<file path="src/rtl/cpu_types_pkg.sv">
// cpu_types_pkg: shared word, RAM state and arbiter state types
package cpu_types_pkg;
  typedef logic [31:0] word_t;
  typedef enum logic [1:0] {FREE, BUSY, ACCESS, ERROR} ramstate_t;
  typedef enum logic {IDLE, GRANT} arb_state_t;
endpackage

</file>
<file path="src/rtl/rr_pick.sv">
// rr_pick: combinational round-robin selector starting the search at ptr
module rr_pick #(
  parameter int N = 2,
  parameter int W = $clog2(N)
) (
  input  logic [N-1:0] req,
  input  logic [W-1:0] ptr,
  output logic [N-1:0] onehot,
  output logic [W-1:0] idx
);
  logic [W-1:0] j;
  always_comb begin
    onehot = '0;
    idx = '0;
    j = '0;
    for (int k = N - 1; k >= 0; k--) begin
      j = ptr + W'(k);
      if (req[j]) begin
        idx = j;
        onehot = '0;
        onehot[j] = 1'b1;
      end
    end
  end
endmodule

</file>
<file path="src/rtl/mem_arbiter.sv">
// mem_arbiter: shares one RAM port among CPUS cores, data before instruction, round-robin per class
module mem_arbiter import cpu_types_pkg::*; #(
  parameter int CPUS = 2
) (
  input  logic                 CLK,
  input  logic                 nRST,
  input  logic [CPUS-1:0]      iREN,
  input  word_t [CPUS-1:0]     iaddr,
  output logic [CPUS-1:0]      iwait,
  output word_t [CPUS-1:0]     iload,
  input  logic [CPUS-1:0]      dREN,
  input  logic [CPUS-1:0]      dWEN,
  input  word_t [CPUS-1:0]     daddr,
  input  word_t [CPUS-1:0]     dstore,
  output logic [CPUS-1:0]      dwait,
  output word_t [CPUS-1:0]     dload,
  output logic                 ramREN,
  output logic                 ramWEN,
  output word_t                ramaddr,
  output word_t                ramstore,
  input  word_t                ramload,
  input  ramstate_t            ramstate
);
  localparam int W = $clog2(CPUS);
  arb_state_t state_q, state_d;
  logic [W-1:0] core_q, core_d, iptr_q, iptr_d, dptr_q, dptr_d, d_idx, i_idx;
  logic data_q, data_d, gnt, live, ack;
  logic [CPUS-1:0] d_req, d_oh, i_oh;
  assign d_req = dREN | dWEN;
  rr_pick #(.N(CPUS)) u_dpick (.req(d_req), .ptr(dptr_q), .onehot(d_oh), .idx(d_idx));
  rr_pick #(.N(CPUS)) u_ipick (.req(iREN), .ptr(iptr_q), .onehot(i_oh), .idx(i_idx));
  always_comb begin
    gnt = state_q == GRANT;
    live = gnt && (data_q ? d_req[core_q] : iREN[core_q]);
    ack = live && ramstate == ACCESS;
    ramWEN = live && data_q && dWEN[core_q];
    ramREN = live && !ramWEN;
    ramaddr = !live ? '0 : data_q ? daddr[core_q] : iaddr[core_q];
    ramstore = (live && data_q) ? dstore[core_q] : '0;
    dwait = ~(CPUS'(ack && data_q) << core_q);
    iwait = ~(CPUS'(ack && !data_q) << core_q);
    iload = {CPUS{ramload}};
    dload = {CPUS{ramload}};
    state_d = state_q;
    core_d = core_q;
    data_d = data_q;
    iptr_d = (ack && !data_q) ? core_q + W'(1) : iptr_q;
    dptr_d = (ack && data_q) ? core_q + W'(1) : dptr_q;
    if (!gnt && (|d_oh || |i_oh)) begin
      state_d = GRANT;
      data_d = |d_oh;
      core_d = |d_oh ? d_idx : i_idx;
    end else if (gnt && (!live || ramstate == ACCESS || ramstate == ERROR)) begin
      state_d = IDLE;
    end
  end
  always_ff @(posedge CLK) begin
    if (!nRST) begin
      state_q <= IDLE;
      core_q <= '0;
      data_q <= 1'b0;
      iptr_q <= '0;
      dptr_q <= '0;
    end else begin
      state_q <= state_d;
      core_q <= core_d;
      data_q <= data_d;
      iptr_q <= iptr_d;
      dptr_q <= dptr_d;
    end
  end
endmodule

</file>
<file path="config.mk">
export PLATFORM = ihp-sg13g2
export DESIGN_NAME = mem_arbiter
export DESIGN_NICKNAME = d
export VERILOG_FILES = /design/src/rtl/cpu_types_pkg.sv /design/src/rtl/rr_pick.sv /design/src/rtl/mem_arbiter.sv
export SDC_FILE = /design/constraint.sdc
export NUM_CORES = 1
export LEC_CHECK = 0
export BUFFER_PORTS_ARGS = -buffer_cell sg13g2_buf_2
export CAP_MARGIN = 20
export CORE_MARGIN = 22
export CORE_UTILIZATION = 33
export CTS_CLUSTER_DIAMETER = 100
export DETAILED_ROUTE_END_ITERATION = 16
export HOLD_SLACK_MARGIN = 0.15
export PLACE_DENSITY_LB_ADDON = 0.1
export SLEW_MARGIN = 20
export SYNTH_ARGS = -nofsm -noshare
export SYNTH_HDL_FRONTEND = slang
export SYNTH_SLANG_ARGS = --single-unit
</file>
<file path="constraint.sdc">
create_clock -name CLK -period 1.35 [get_ports CLK]
set_input_delay 0.27 -clock CLK [delete_from_list [all_inputs] [get_ports CLK]]
set_output_delay 0.27 -clock CLK [all_outputs]
set_load 0.02 [all_outputs]
</file>
## Word level (Yosys, flattened, before mapping)

Cells that the tools add are included.

| cells by class | value |
|---|---|
| add/sub/neg operators | 3 |
| multipliers | 0 |
| divide/modulo/power cells | 0 |
| $lt $le $gt $ge | 9 |
| eq/ne operators | 2 |
| shift operators | 2 |
| muxes and demuxes | 43 |
| bitwise logic cells | 3 |
| reduce and logical (&&, ||, !) cells | 23 |

Operator list:

| cell | number |
|---|---|
| $mux 32 | 9 |
| $mux 1 | 26 |
| $logic_and 1x1->1 | 13 |
| $lt 1x2->1 const B | 5 |
| $mux 2 | 4 |
| $demux 1 s1 | 4 |
| $eq 2x2->1 const B | 2 |
| $ge 1x1->1 const B | 4 |
| $logic_not 1->1 | 4 |
| $not 2->2 | 2 |
| $reduce_or 2->1 | 2 |
| $shl 1x1->2 | 2 |
| $add 1x1->1 const B | 3 |
| $logic_or 1x1->1 | 3 |
| $or 2x2->2 | 1 |
| $reduce_bool 2->1 | 1 |

| storage, ports and cells | value |
|---|---|
| flip-flop bits (word level) | 5 |
| bits in latches | 0 |
| memory bits (writable) | 0 |
| ROM bits | 0 |
| output and inout bits | 198 |
| memories kept | 0 |

## Longest topological paths before layout

Gate-level depths: netlist of run 1.

| depth | value |
|---|---|
| depth in word-level cells | 11 |
| mapped depth | 7 |

## Hierarchy

A second synthesis of run 1 with hierarchy kept.

| second synthesis, totals | value |
|---|---|
| cell total of the unflattened synthesis | 410 |
| area, all modules | 4618.9 um^2 |

Modules (own cells, without submodules):

| module | instances | cells an instance | area each (um^2) | seq. area each (um^2) |
|---|---|---|---|---|
| mem_arbiter | 1 | 400 | 4539.1 | 244.9 |
| rr_pick | 2 | 5 | 39.9 | 0.0 |

## Least setup slack after synthesis of run 1

OpenSTA, ideal clock, no wires.

| timing path | value |
|---|---|
| kind | input-to-output |
| from | in dWEN[0] |
| to | out ramstore[0] |
| arrival time | 949 ps |
| data required time | 1080 ps |
| path slack | 131 ps |
| cell stages on the path | 7 |
| buffers on the path | 3 |
| path through | or2_1 -> buf_8 -> mux2_1 -> nand3_1 -> buf_2 -> buf_8 -> nor2_1 |

| between the ends | value |
|---|---|
| cells in the longest elaborated chain, start to end | 7 |

RTL lines:

| item | RTL line | text |
|---|---|---|
| start, declared | mem_arbiter.sv:12 | `input logic [CPUS-1:0] dWEN,` |
| $or 2x2->2 | mem_arbiter.sv:29 | `assign d_req = dREN \| dWEN;` |
| $mux 1 (not written as such) (2 in series) | mem_arbiter.sv:34 | `live = gnt && (data_q ? d_req[core_q] : iREN[core_q]);` |
| $mux 1 | mem_arbiter.sv:34 |  |
| $logic_and 1x1->1 | mem_arbiter.sv:34 |  |
| $logic_and 1x1->1 | mem_arbiter.sv:39 | `ramstore = (live && data_q) ? dstore[core_q] : '0;` |
| $mux 32 | mem_arbiter.sv:39 |  |
| end, declared | mem_arbiter.sv:20 | `output word_t ramstore,` |

Every way passes these cells. The select of a mux whose other input is x is not followed.

## Worst setup path in the final report of run 1

| timing path | value |
|---|---|
| from | reg core_q |
| to | out ramstore[2] |

| between the ends | value |
|---|---|
| cells in the longest elaborated chain, start to end | 6 |
| elaborated cells on any way between the ends | 10 |
| classes of those cells | mux (8); reduce/logical (2) |

RTL lines:

| item | RTL line | text |
|---|---|---|
| start, declared | mem_arbiter.sv:26 | `logic [W-1:0] core_q, core_d, iptr_q, iptr_d, dptr_q, dptr_d, d_idx, i_idx;` |
| start signal, assigned | mem_arbiter.sv:66 | `core_q <= core_d;` |
| $mux 1 (not written as such) (2 in series) | mem_arbiter.sv:34 |  |
| $mux 1 | mem_arbiter.sv:34 |  |
| $logic_and 1x1->1 | mem_arbiter.sv:34 |  |
| $logic_and 1x1->1 | mem_arbiter.sv:39 |  |
| $mux 32 (*) | mem_arbiter.sv:39 |  |

Mark *: on every way between the ends. The rest lies on a longest branch, timed or not. The select of a mux whose other input is x is not followed.

==> results.py, run 1 <==
metrics = {
    "drt": {
        "drcViolationCount": 0,
        "antenna_left": 0,
        "first_iter_violations": 119,
        "totalWireLength_um": 19500,
        "firstDrtPassIters": 4,
        "vias_per_cell": 5.26,
        "vias": 2878,
        "wl_per_cell_um": 35.6,
    },
    "power_and_ir_drop": {
        "p_per_area_nw_per_um2": 204,
        "leakage_nw": 438,
        "max-vdd-ir-drop_mv": 2.29,
    },
    "synth": {
        "synth_common_cells": "buf_1, a21oi_1, nor2_1",
        "avgSynthCellArea_um2": 12.3,
        "yosys.cell_count.top_type": "buf_1",
        "synth_flop_cell": "dfrbpq_1",
        "netlist_area_um2": 4390,
        "synthDistinctLibCells": 28,
        "synth_area_leaders": "mux4_1, buf_1, nor2b_2",
        "yosys_register_bits": 5,
        "yosys_warnings": 1,
        "synth_area_leader_cell": "mux4_1",
        "synth_cells": 358,
        "ys_seq_area_share_pct": 5.58,
        "synth_top_area_share_pct": 28.6,
    },
    "sta": {
        "period_share_pct": 102,
        "fin_skew_ns": 0.000939,
        "slew_violations": 0,
        "drv_fanout": 0,
        "fmax_mhz": 724,
        "layout_min_cycle_time_ns": 1.38,
        "hold_viol_final": 0,
        "setup_viol": 54,
        "setup_slack_ns": -0.0315,
        "slew_headroom_pct": 91.4,
        "hold-worst-slack_ns": 0.289,
        "rsz0062_at_grt": "yes",
        "worst_pin_slew_ns": 0.216,
    },
    "clock_network": {
        "clk_latency_ns": 0.16,
        "clockBufferDepth": 2,
        "cts_made_buffers": 3,
        "cts.sinks": 5,
        "clkTransAtPathRegs_ns": 0.03,
        "cts_root_buffer": "buf_4",
        "cts_tree": "built",
        "h-tree-depth": 1,
    },
    "global_route": {
        "grt_pass1_wl_um": 26200,
        "overflow": 0,
        "gr-usage-all-layers_pct": 9.71,
        "grt_pass1_vias": 3160,
        "antenna_found_initial": 0,
        "grt_max_degree": 9,
    },
    "worst_setup_path": {
        "worstPathArrival_ns": 1.11,
        "reg2reg_depth": 4,
        "required_ns": 1.08,
        "worstSetupStartpointType": "flip-flop",
        "end_kind": "output port",
        "crit_fanout": 8,
        "setup.worst_path.class": "reg -> out",
    },
    "placed_design": {
        "place_congestion": 0.654,
        "dp_cells": 531,
        "io_buffers": 271,
        "hpwl_um": 17100,
    },
    "worst_hold_path": {
        "hold_depth": 3,
        "min_path_type": "in -> reg",
    },
    "run_status": {
        "outcome": "finished, violations left",
        "violations": "negative setup slack",
    },
    "layout": {
        "final_cell_count_no_fill": 547,
        "diodes": 0,
        "multi_input_comb_area_um2": 2950,
        "fillers": 747,
        "layout-drive-gt1-share_pct": 68.4,
        "regArea_um2": 249,
        "nNetsFinal": 782,
        "synthToLayoutAreaGrowth_pct": 68.5,
    },
    "floorplan": {
        "die_area_um2": 25400,
        "core_um2": 13100,
        "num_rows": 30,
        "die_w_um": 159,
        "die_y_um": 159,
        "num_io_pins": 432,
        "initial_core_util_pct": 33.6,
        "well_tap_count": 0,
    },
    "run": {
        "drv_cap": 0,
    },
}
==> cell families (layout without fill, tap and decap cells) <==
family	count (synthesis)	after routing	share of synthesized area [%]
flip-flops	5	5	5.58
buffers and inverters	156	341	29.8
other	1	5	0.165
AND/OR/NAND/NOR	118	118	25.8
multiplexers	35	35	29.5
AO/OA/AOI/OAI	43	43	9.17
==> power breakdown <==
part | internal (mW) | total, mW | switching, mW
Combinational | 0.752 | 1.16 | 0.413
Sequential | 0.212 | 0.223 | 0.0107
Clock | 0.0830 | 0.123 | 0.0397
Total | 1.05 | 1.51 | 0.463
==> cells in the final DEF, fill, tap and decap left out, types with 2 or more instances in the layout <==
cell type    n
buf_2      232
buf_8       63
a21oi_1     37
mux4_1      33
and2_1      32
nor2b_2     31
nor2_2      29
buf_1       28
buf_4        7
nor2_1       6
nand3_1      5
inv_1        5
tiehi        5
buf_16       5
nand2b_1     3
a21o_1       3
dfrbpq_1     3
or2_1        2
nor2b_1      2
and4_1       2
dfrbpq_2     2
==> state kept, by name, indices dropped and copies added (netlist names) <==
signal	flops
gnt	1
core_q	1
data_q	1
iptr_q	1
dptr_q	1
==> through the flow <==
stage	total power [mW]	worst slack, ns	TNS, ns	instance area, um^2	util, %
5_1_grt	1.58	-0.107	-4.69	7400	56.6
3_5_place_dp	1.17	-0.0781	-1.65	6150	47.1
6_report	1.51	-0.0315	-0.672	7400	56.6
4_1_cts	1.39	-0.0381	-1.49	6680	51.2
2_1_floorplan	0.993	0.131	0	4420	-
3_3_place_gp	1.16	-0.0429	-0.525	6150	47.1
==> metal layers <==
metal / global-route usage (%) / wire, um
Metal2: 24.3 / 10600
Metal3: 15.4 / 8520
Metal4: 0.268 / 285
Metal5: 0 / 0
==> cell type report <==
type	count	area share [%]
Clock buffer	3	0.589
Clock inverter	1	0.0736
Sequential cell	5	3.36
Tie cell	5	0.491
Inverter	5	0.442
Multi-Input combinational cell	196	39.9
Timing Repair Buffer	332	55.1
==> worst paths after layout <==
kind / from / end / slack (ns)
min: nRST / core_q / 0.29
max reg2reg: gnt / iptr_q / 0.39
min reg2reg: iptr_q / iptr_q / 0.37
max: core_q / ramstore[2] / -0.03
==> timing repair <==
item                                    CTS  global route
resized for setup                        52            65
hold buffers                              0             0
endpoints found under the setup margin   68            66
setup buffers                             8             4
pin swaps                                 8            18
==> worst max-delay path: stages (launching register included) <==
cell and delay, ns:
dfrbpq_2 0.25, inv_4 0.05, mux2_1 0.13, nand3_1 0.12, buf_8 0.14, buf_16 0.09, nor2_2 0.08, buf_8 0.09
Note: power is estimated with default switching activity, not from simulation.
==> inputs of run 2 (changes only) <==
GPL_TIMING_DRIVEN = 0   (was not set)
==> results.py, run 2 (synthesis results as in run 1) <==
metrics = {
    "layout": {
        "final_cell_mix": "buf_2, buf_1, buf_8",
        "fillers": 604,
        "synthToLayoutAreaGrowth_pct": 123,
        "final_util_pct": 74.9,
        "mostFrequentLayoutCell": "buf_2",
        "fin_area_um2": 9780,
        "nNetsFinal": 1039,
        "final_cell_count_no_fill": 804,
        "multi_input_comb_area_um2": 2950,
        "diodes": 0,
        "layout-drive-gt1-share_pct": 63.4,
        "regArea_um2": 249,
    },
    "worst_setup_path": {
        "required_ns": 1.08,
        "cp_cell_sequence": "buf_8 > or2_1 > buf_8 > mux4_1 > nand2_2 > buf_8 > buf_8 > nor2b_2 > buf_8",
        "r2r_setup_slack_ns": 0.36,
        "crit_family": "buffers and inverters",
        "crit_slowest_cell": "mux4_1",
        "worstPathArrival_ns": 1.16,
        "worstSetupStartpointType": "input port",
        "crit_start": "dREN[0]",
        "setup.worst_path.class": "in -> out",
        "rr_endpoint": "dptr_q",
        "crit_path_max_incr_delay_ns": 0.18,
        "crit_fanout": 4,
        "crit_top_cell": "buf_8",
        "end_kind": "output port",
        "crit_buf_inv": 5,
        "reg2reg_depth": 7,
        "timing.rr.start": "data_q",
    },
    "drt": {
        "dr_wl_metal3_um": 11100,
        "firstDrtPassIters": 4,
        "wl_per_cell_um": 33.2,
        "drcViolationCount": 0,
        "antenna_left": 0,
        "metal2_length_um": 15000,
        "first_iter_violations": 244,
        "totalWireLength_um": 26700,
        "vias_per_cell": 4.83,
        "wl_metal4_um": 638,
        "vias": 3884,
    },
    "clock_network": {
        "cts_root_buffer": "buf_4",
        "clkTransAtPathRegs_ns": 0.03,
        "cts_made_buffers": 3,
        "clk_latency_ns": 0.16,
        "h-tree-depth": 1,
        "cts.sinks": 5,
        "ctsHoldBuffers": 0,
        "clockBufferDepth": 2,
        "cts_tree": "built",
    },
    "global_route": {
        "overflow": 0,
        "grt_pass1_vias": 3952,
        "gr-usage-all-layers_pct": 13.2,
        "grt_max_degree": 9,
        "antenna_found_initial": 0,
        "grt_pass1_wl_um": 36000,
    },
    "floorplan": {
        "initial_core_util_pct": 33.6,
        "die_area_um2": 25400,
        "die_y_um": 159,
        "num_rows": 30,
        "num_io_pins": 432,
        "core_um2": 13100,
        "die_w_um": 159,
        "well_tap_count": 0,
    },
    "power_and_ir_drop": {
        "max-vdd-ir-drop_mv": 2.61,
        "leakage_nw": 327,
        "p_per_area_nw_per_um2": 198,
    },
    "sta": {
        "hold_viol_final": 0,
        "fmax_mhz": 697,
        "setup_slack_ns": -0.0843,
        "rsz0062_at_grt": "yes",
        "drv_fanout": 0,
        "worst_pin_slew_ns": 0.264,
        "hold-worst-slack_ns": 0.293,
        "slew_violations": 0,
        "setup_viol": 64,
        "slew_headroom_pct": 89.5,
        "layout_min_cycle_time_ns": 1.43,
        "fin_skew_ns": 0.00182,
        "period_share_pct": 106,
        "tns_ns": -2.86,
    },
    "worst_hold_path": {
        "min_path_type": "in -> reg",
        "hp-start": "nRST",
        "hold_depth": 3,
        "hold-path-endpoint": "core_q",
    },
    "run_status": {
        "violations": "negative setup slack",
        "outcome": "finished, violations left",
    },
    "placed_design": {
        "dp_cells": 782,
        "io_buffers": 399,
        "place_congestion": 0.660,
        "placed_cell_area_um2": 8190,
        "hpwl_um": 23100,
    },
    "run": {
        "drv_cap": 0,
    },
}
## run 2: changes by cell type in the layout (fill, tap and decap cells not counted)
cell,previous run,this run
buf_2,232,354
nor3_2,1,2
buf_4,7,9
inv_4,1,0
mux2_1,1,2
mux2_2,1,0
inv_8,0,1
buf_8,63,73
nor3_1,1,0
a21oi_1,37,38
buf_16,5,8
buf_1,28,148
a21oi_2,1,0
## run 2: through the flow
step / total power, mW / setup slack [ns]
floorplan: 0.993 / 0.131
global placement: 1.47 / -0.0931
detailed placement: 1.52 / -0.519
CTS: 1.90 / -0.0811
global route: 2.02 / -0.131
finish: 1.94 / -0.0843
## run 2: layer usage
metal | vias up | global-route usage [%] | share of wire [%]
Metal4 | 0 | 0.0892 | 2.4
Metal1 | 2006 | - | -
Metal3 | 96 | 19.6 | 42
Metal2 | 1782 | 35.1 | 56
Metal5 | - | 0 | 0
## run 2: final cells by class
class	count	area share [%]
Clock buffer	3	0.445
Multi-Input combinational cell	196	30.2
Inverter	5	0.408
Tie cell	5	0.371
Timing Repair Buffer	439	53.2
Sequential cell	5	2.54
Buffer	150	12.8
Clock inverter	1	0.0556
## run 2: how the worst max path moves through the flow
| stage | end | slack (ns) | cells after the start |
|---|---|---|---|
| after floorplan | ramstore[0] | 0.13 | 7 |
| after global placement | ramaddr[9] | -0.09 | 8 |
| after detailed placement | ramaddr[1] | -0.52 | 7 |
| after CTS | ramaddr[1] | -0.08 | 7 |
| after global routing | ramaddr[3] | -0.13 | 7 |
| final | ramaddr[9] | -0.08 | 9 |
## run 2: where the power goes
group / internal, mW / total [mW] / switching [mW]
combinational: 0.952 / 1.60 / 0.643
sequential: 0.212 / 0.219 / 0.00689
clock: 0.0831 / 0.125 / 0.0416
## run 2: worst min-delay path: stages
cell	delay (ns)
buf_2	0.08
o21ai_1	0.04
a21oi_1	0.03
## run 2: timing repair
action | in CTS | in global routing
pin swaps | 29 | 3
hold endpoints to repair | 0 | 0
gates resized for setup | 144 | 19
endpoints found under the setup margin | 69 | 68
setup buffers | 16 | 3
==> inputs of run 3 (changes only) <==
RECOVER_POWER = 25   (was not set)
==> results.py, run 3 (synthesis results as in run 1) <==
metrics = {
    "worst_setup_path": {
        "setup.worst_path.class": "in -> out",
        "worstSetupStartpointType": "input port",
        "worstPathArrival_ns": 1.16,
        "required_ns": 1.08,
        "r2r_setup_slack_ns": 0.35,
        "timing.rr.start": "data_q",
        "rr_endpoint": "dptr_q",
        "crit_fanout": 4,
        "end_kind": "output port",
        "reg2reg_depth": 7,
    },
    "power_and_ir_drop": {
        "power_frac_comb_pct": 82.2,
        "intPower_mw": 1.24,
        "seqPwrFrac_pct": 11.3,
        "swShare_pct": 35.8,
        "clkPwrFrac_pct": 6.5,
        "p_per_area_nw_per_um2": 198,
        "leakage_nw": 325,
        "max-vdd-ir-drop_mv": 2.77,
        "power_switching_uw": 691,
    },
    "drt": {
        "first_iter_violations": 198,
        "vias": 3911,
        "drcViolationCount": 0,
        "vias_per_cell": 4.86,
        "metal2_length_um": 15000,
        "dr_wl_metal3_um": 11100,
        "antenna_left": 0,
        "routed.top_layer": "Metal4",
        "wl_per_cell_um": 33.1,
        "totalWireLength_um": 26600,
        "wl_metal4_um": 537,
        "firstDrtPassIters": 4,
    },
    "layout": {
        "synthToLayoutAreaGrowth_pct": 121,
        "layout-drive-gt1-share_pct": 59.3,
        "nNetsFinal": 1039,
        "multi_input_comb_area_um2": 2950,
        "diodes": 0,
        "fillers": 625,
        "regArea_um2": 249,
        "mostFrequentLayoutCell": "buf_2",
        "final_cell_mix": "buf_2, buf_1, buf_8",
    },
    "run_status": {
        "outcome": "finished, violations left",
        "violations": "negative setup slack",
    },
    "clock_network": {
        "cts.sinks": 5,
        "clkTransAtPathRegs_ns": 0.03,
        "cts_root_buffer": "buf_4",
        "cts_made_buffers": 3,
        "h-tree-depth": 1,
        "clk_latency_ns": 0.16,
        "ctsHoldBuffers": 0,
        "clockBufferDepth": 2,
        "cts_tree": "built",
    },
    "global_route": {
        "gr-usage-all-layers_pct": 13.2,
        "grt_max_degree": 9,
        "overflow": 0,
        "antenna_found_initial": 0,
        "grt_pass1_wl_um": 36000,
        "grt_pass1_vias": 3952,
    },
    "worst_hold_path": {
        "hold-path-endpoint": "core_q",
        "min_path_type": "in -> reg",
        "hold_depth": 3,
        "hp-start": "nRST",
    },
    "sta": {
        "slew_headroom_pct": 89.5,
        "fmax_mhz": 698,
        "setup_slack_ns": -0.0837,
        "fin_skew_ns": 0.00192,
        "slew_violations": 0,
        "hold_viol_final": 0,
        "layout_min_cycle_time_ns": 1.43,
        "worst_pin_slew_ns": 0.264,
        "tns_ns": -2.86,
        "drv_fanout": 0,
        "hold-worst-slack_ns": 0.296,
        "setup_viol": 64,
        "rsz0062_at_grt": "yes",
        "period_share_pct": 106,
    },
    "floorplan": {
        "die_area_um2": 25400,
        "die_y_um": 159,
        "initial_core_util_pct": 33.6,
        "die_w_um": 159,
        "num_io_pins": 432,
        "well_tap_count": 0,
        "core_um2": 13100,
        "num_rows": 30,
    },
    "run": {
        "drv_cap": 0,
    },
    "placed_design": {
        "place_congestion": 0.660,
        "io_buffers": 399,
        "hpwl_um": 23100,
    },
}
run 3: what timing repair did:
action / CTS / global route
cloned: 0 / 0
gates resized for setup: 144 / 19
setup endpoints to repair: 69 / 68
pin swaps: 29 / 3
setup buffers: 16 / 3
run 3: how the worst max path moves through the flow:
| stage | from | end | cells after the start |
|---|---|---|---|
| 2_1_floorplan | dWEN[0] | ramstore[0] | 7 |
| 3_3_place_gp | dWEN[0] | ramaddr[9] | 8 |
| 3_5_place_dp | core_q | ramaddr[1] | 7 |
| 4_1_cts | core_q | ramaddr[1] | 7 |
| 5_1_grt | core_q | ramaddr[3] | 7 |
| 6_report | dREN[0] | ramaddr[9] | 9 |
run 3: worst max-delay path: stages:
cell	delay, ns
buf_8	0.05
or2_1	0.08
buf_8	0.08
mux4_1	0.18
nand2_2	0.13
buf_8	0.12
buf_8	0.07
nor2b_2	0.08
buf_8	0.10
run 3: through the flow:
stage	std cells	power [mW]	cell area [um^2]	util (%)	setup slack, ns
2_1_floorplan	362	0.993	4420	-	0.131
3_3_place_gp	761	1.47	8040	61.5	-0.0931
3_5_place_dp	782	1.52	8190	62.7	-0.519
4_1_cts	801	1.90	9600	73.5	-0.0811
5_1_grt	804	2.01	9720	74.4	-0.131
6_report	804	1.93	9720	74.4	-0.0837
run 3: cell type report:
cell class / count / share of cell area [%]
multi-input combinational: 196 / 30.4
buffer: 150 / 12.9
sequential: 5 / 2.56
inverter: 5 / 0.411
timing repair buffer: 439 / 52.9
clock buffer: 3 / 0.448
clock inverter: 1 / 0.0560
tie: 5 / 0.373
run 3: power groups by stage:
stage / clock [mW] / sequential, mW / combinational [mW]
floorplan: 0 / 0.217 / 0.775
global placement: 0 / 0.218 / 1.25
detailed placement: 0 / 0.219 / 1.31
CTS: 0.127 / 0.219 / 1.55
global route: 0.133 / 0.220 / 1.66
finish: 0.125 / 0.219 / 1.59
run 3: layer usage:
metal,up-vias,global-route usage [%]
Metal5,-,0
Metal2,1814,35.1
Metal1,2007,-
Metal4,0,0.0892
Metal3,90,19.6
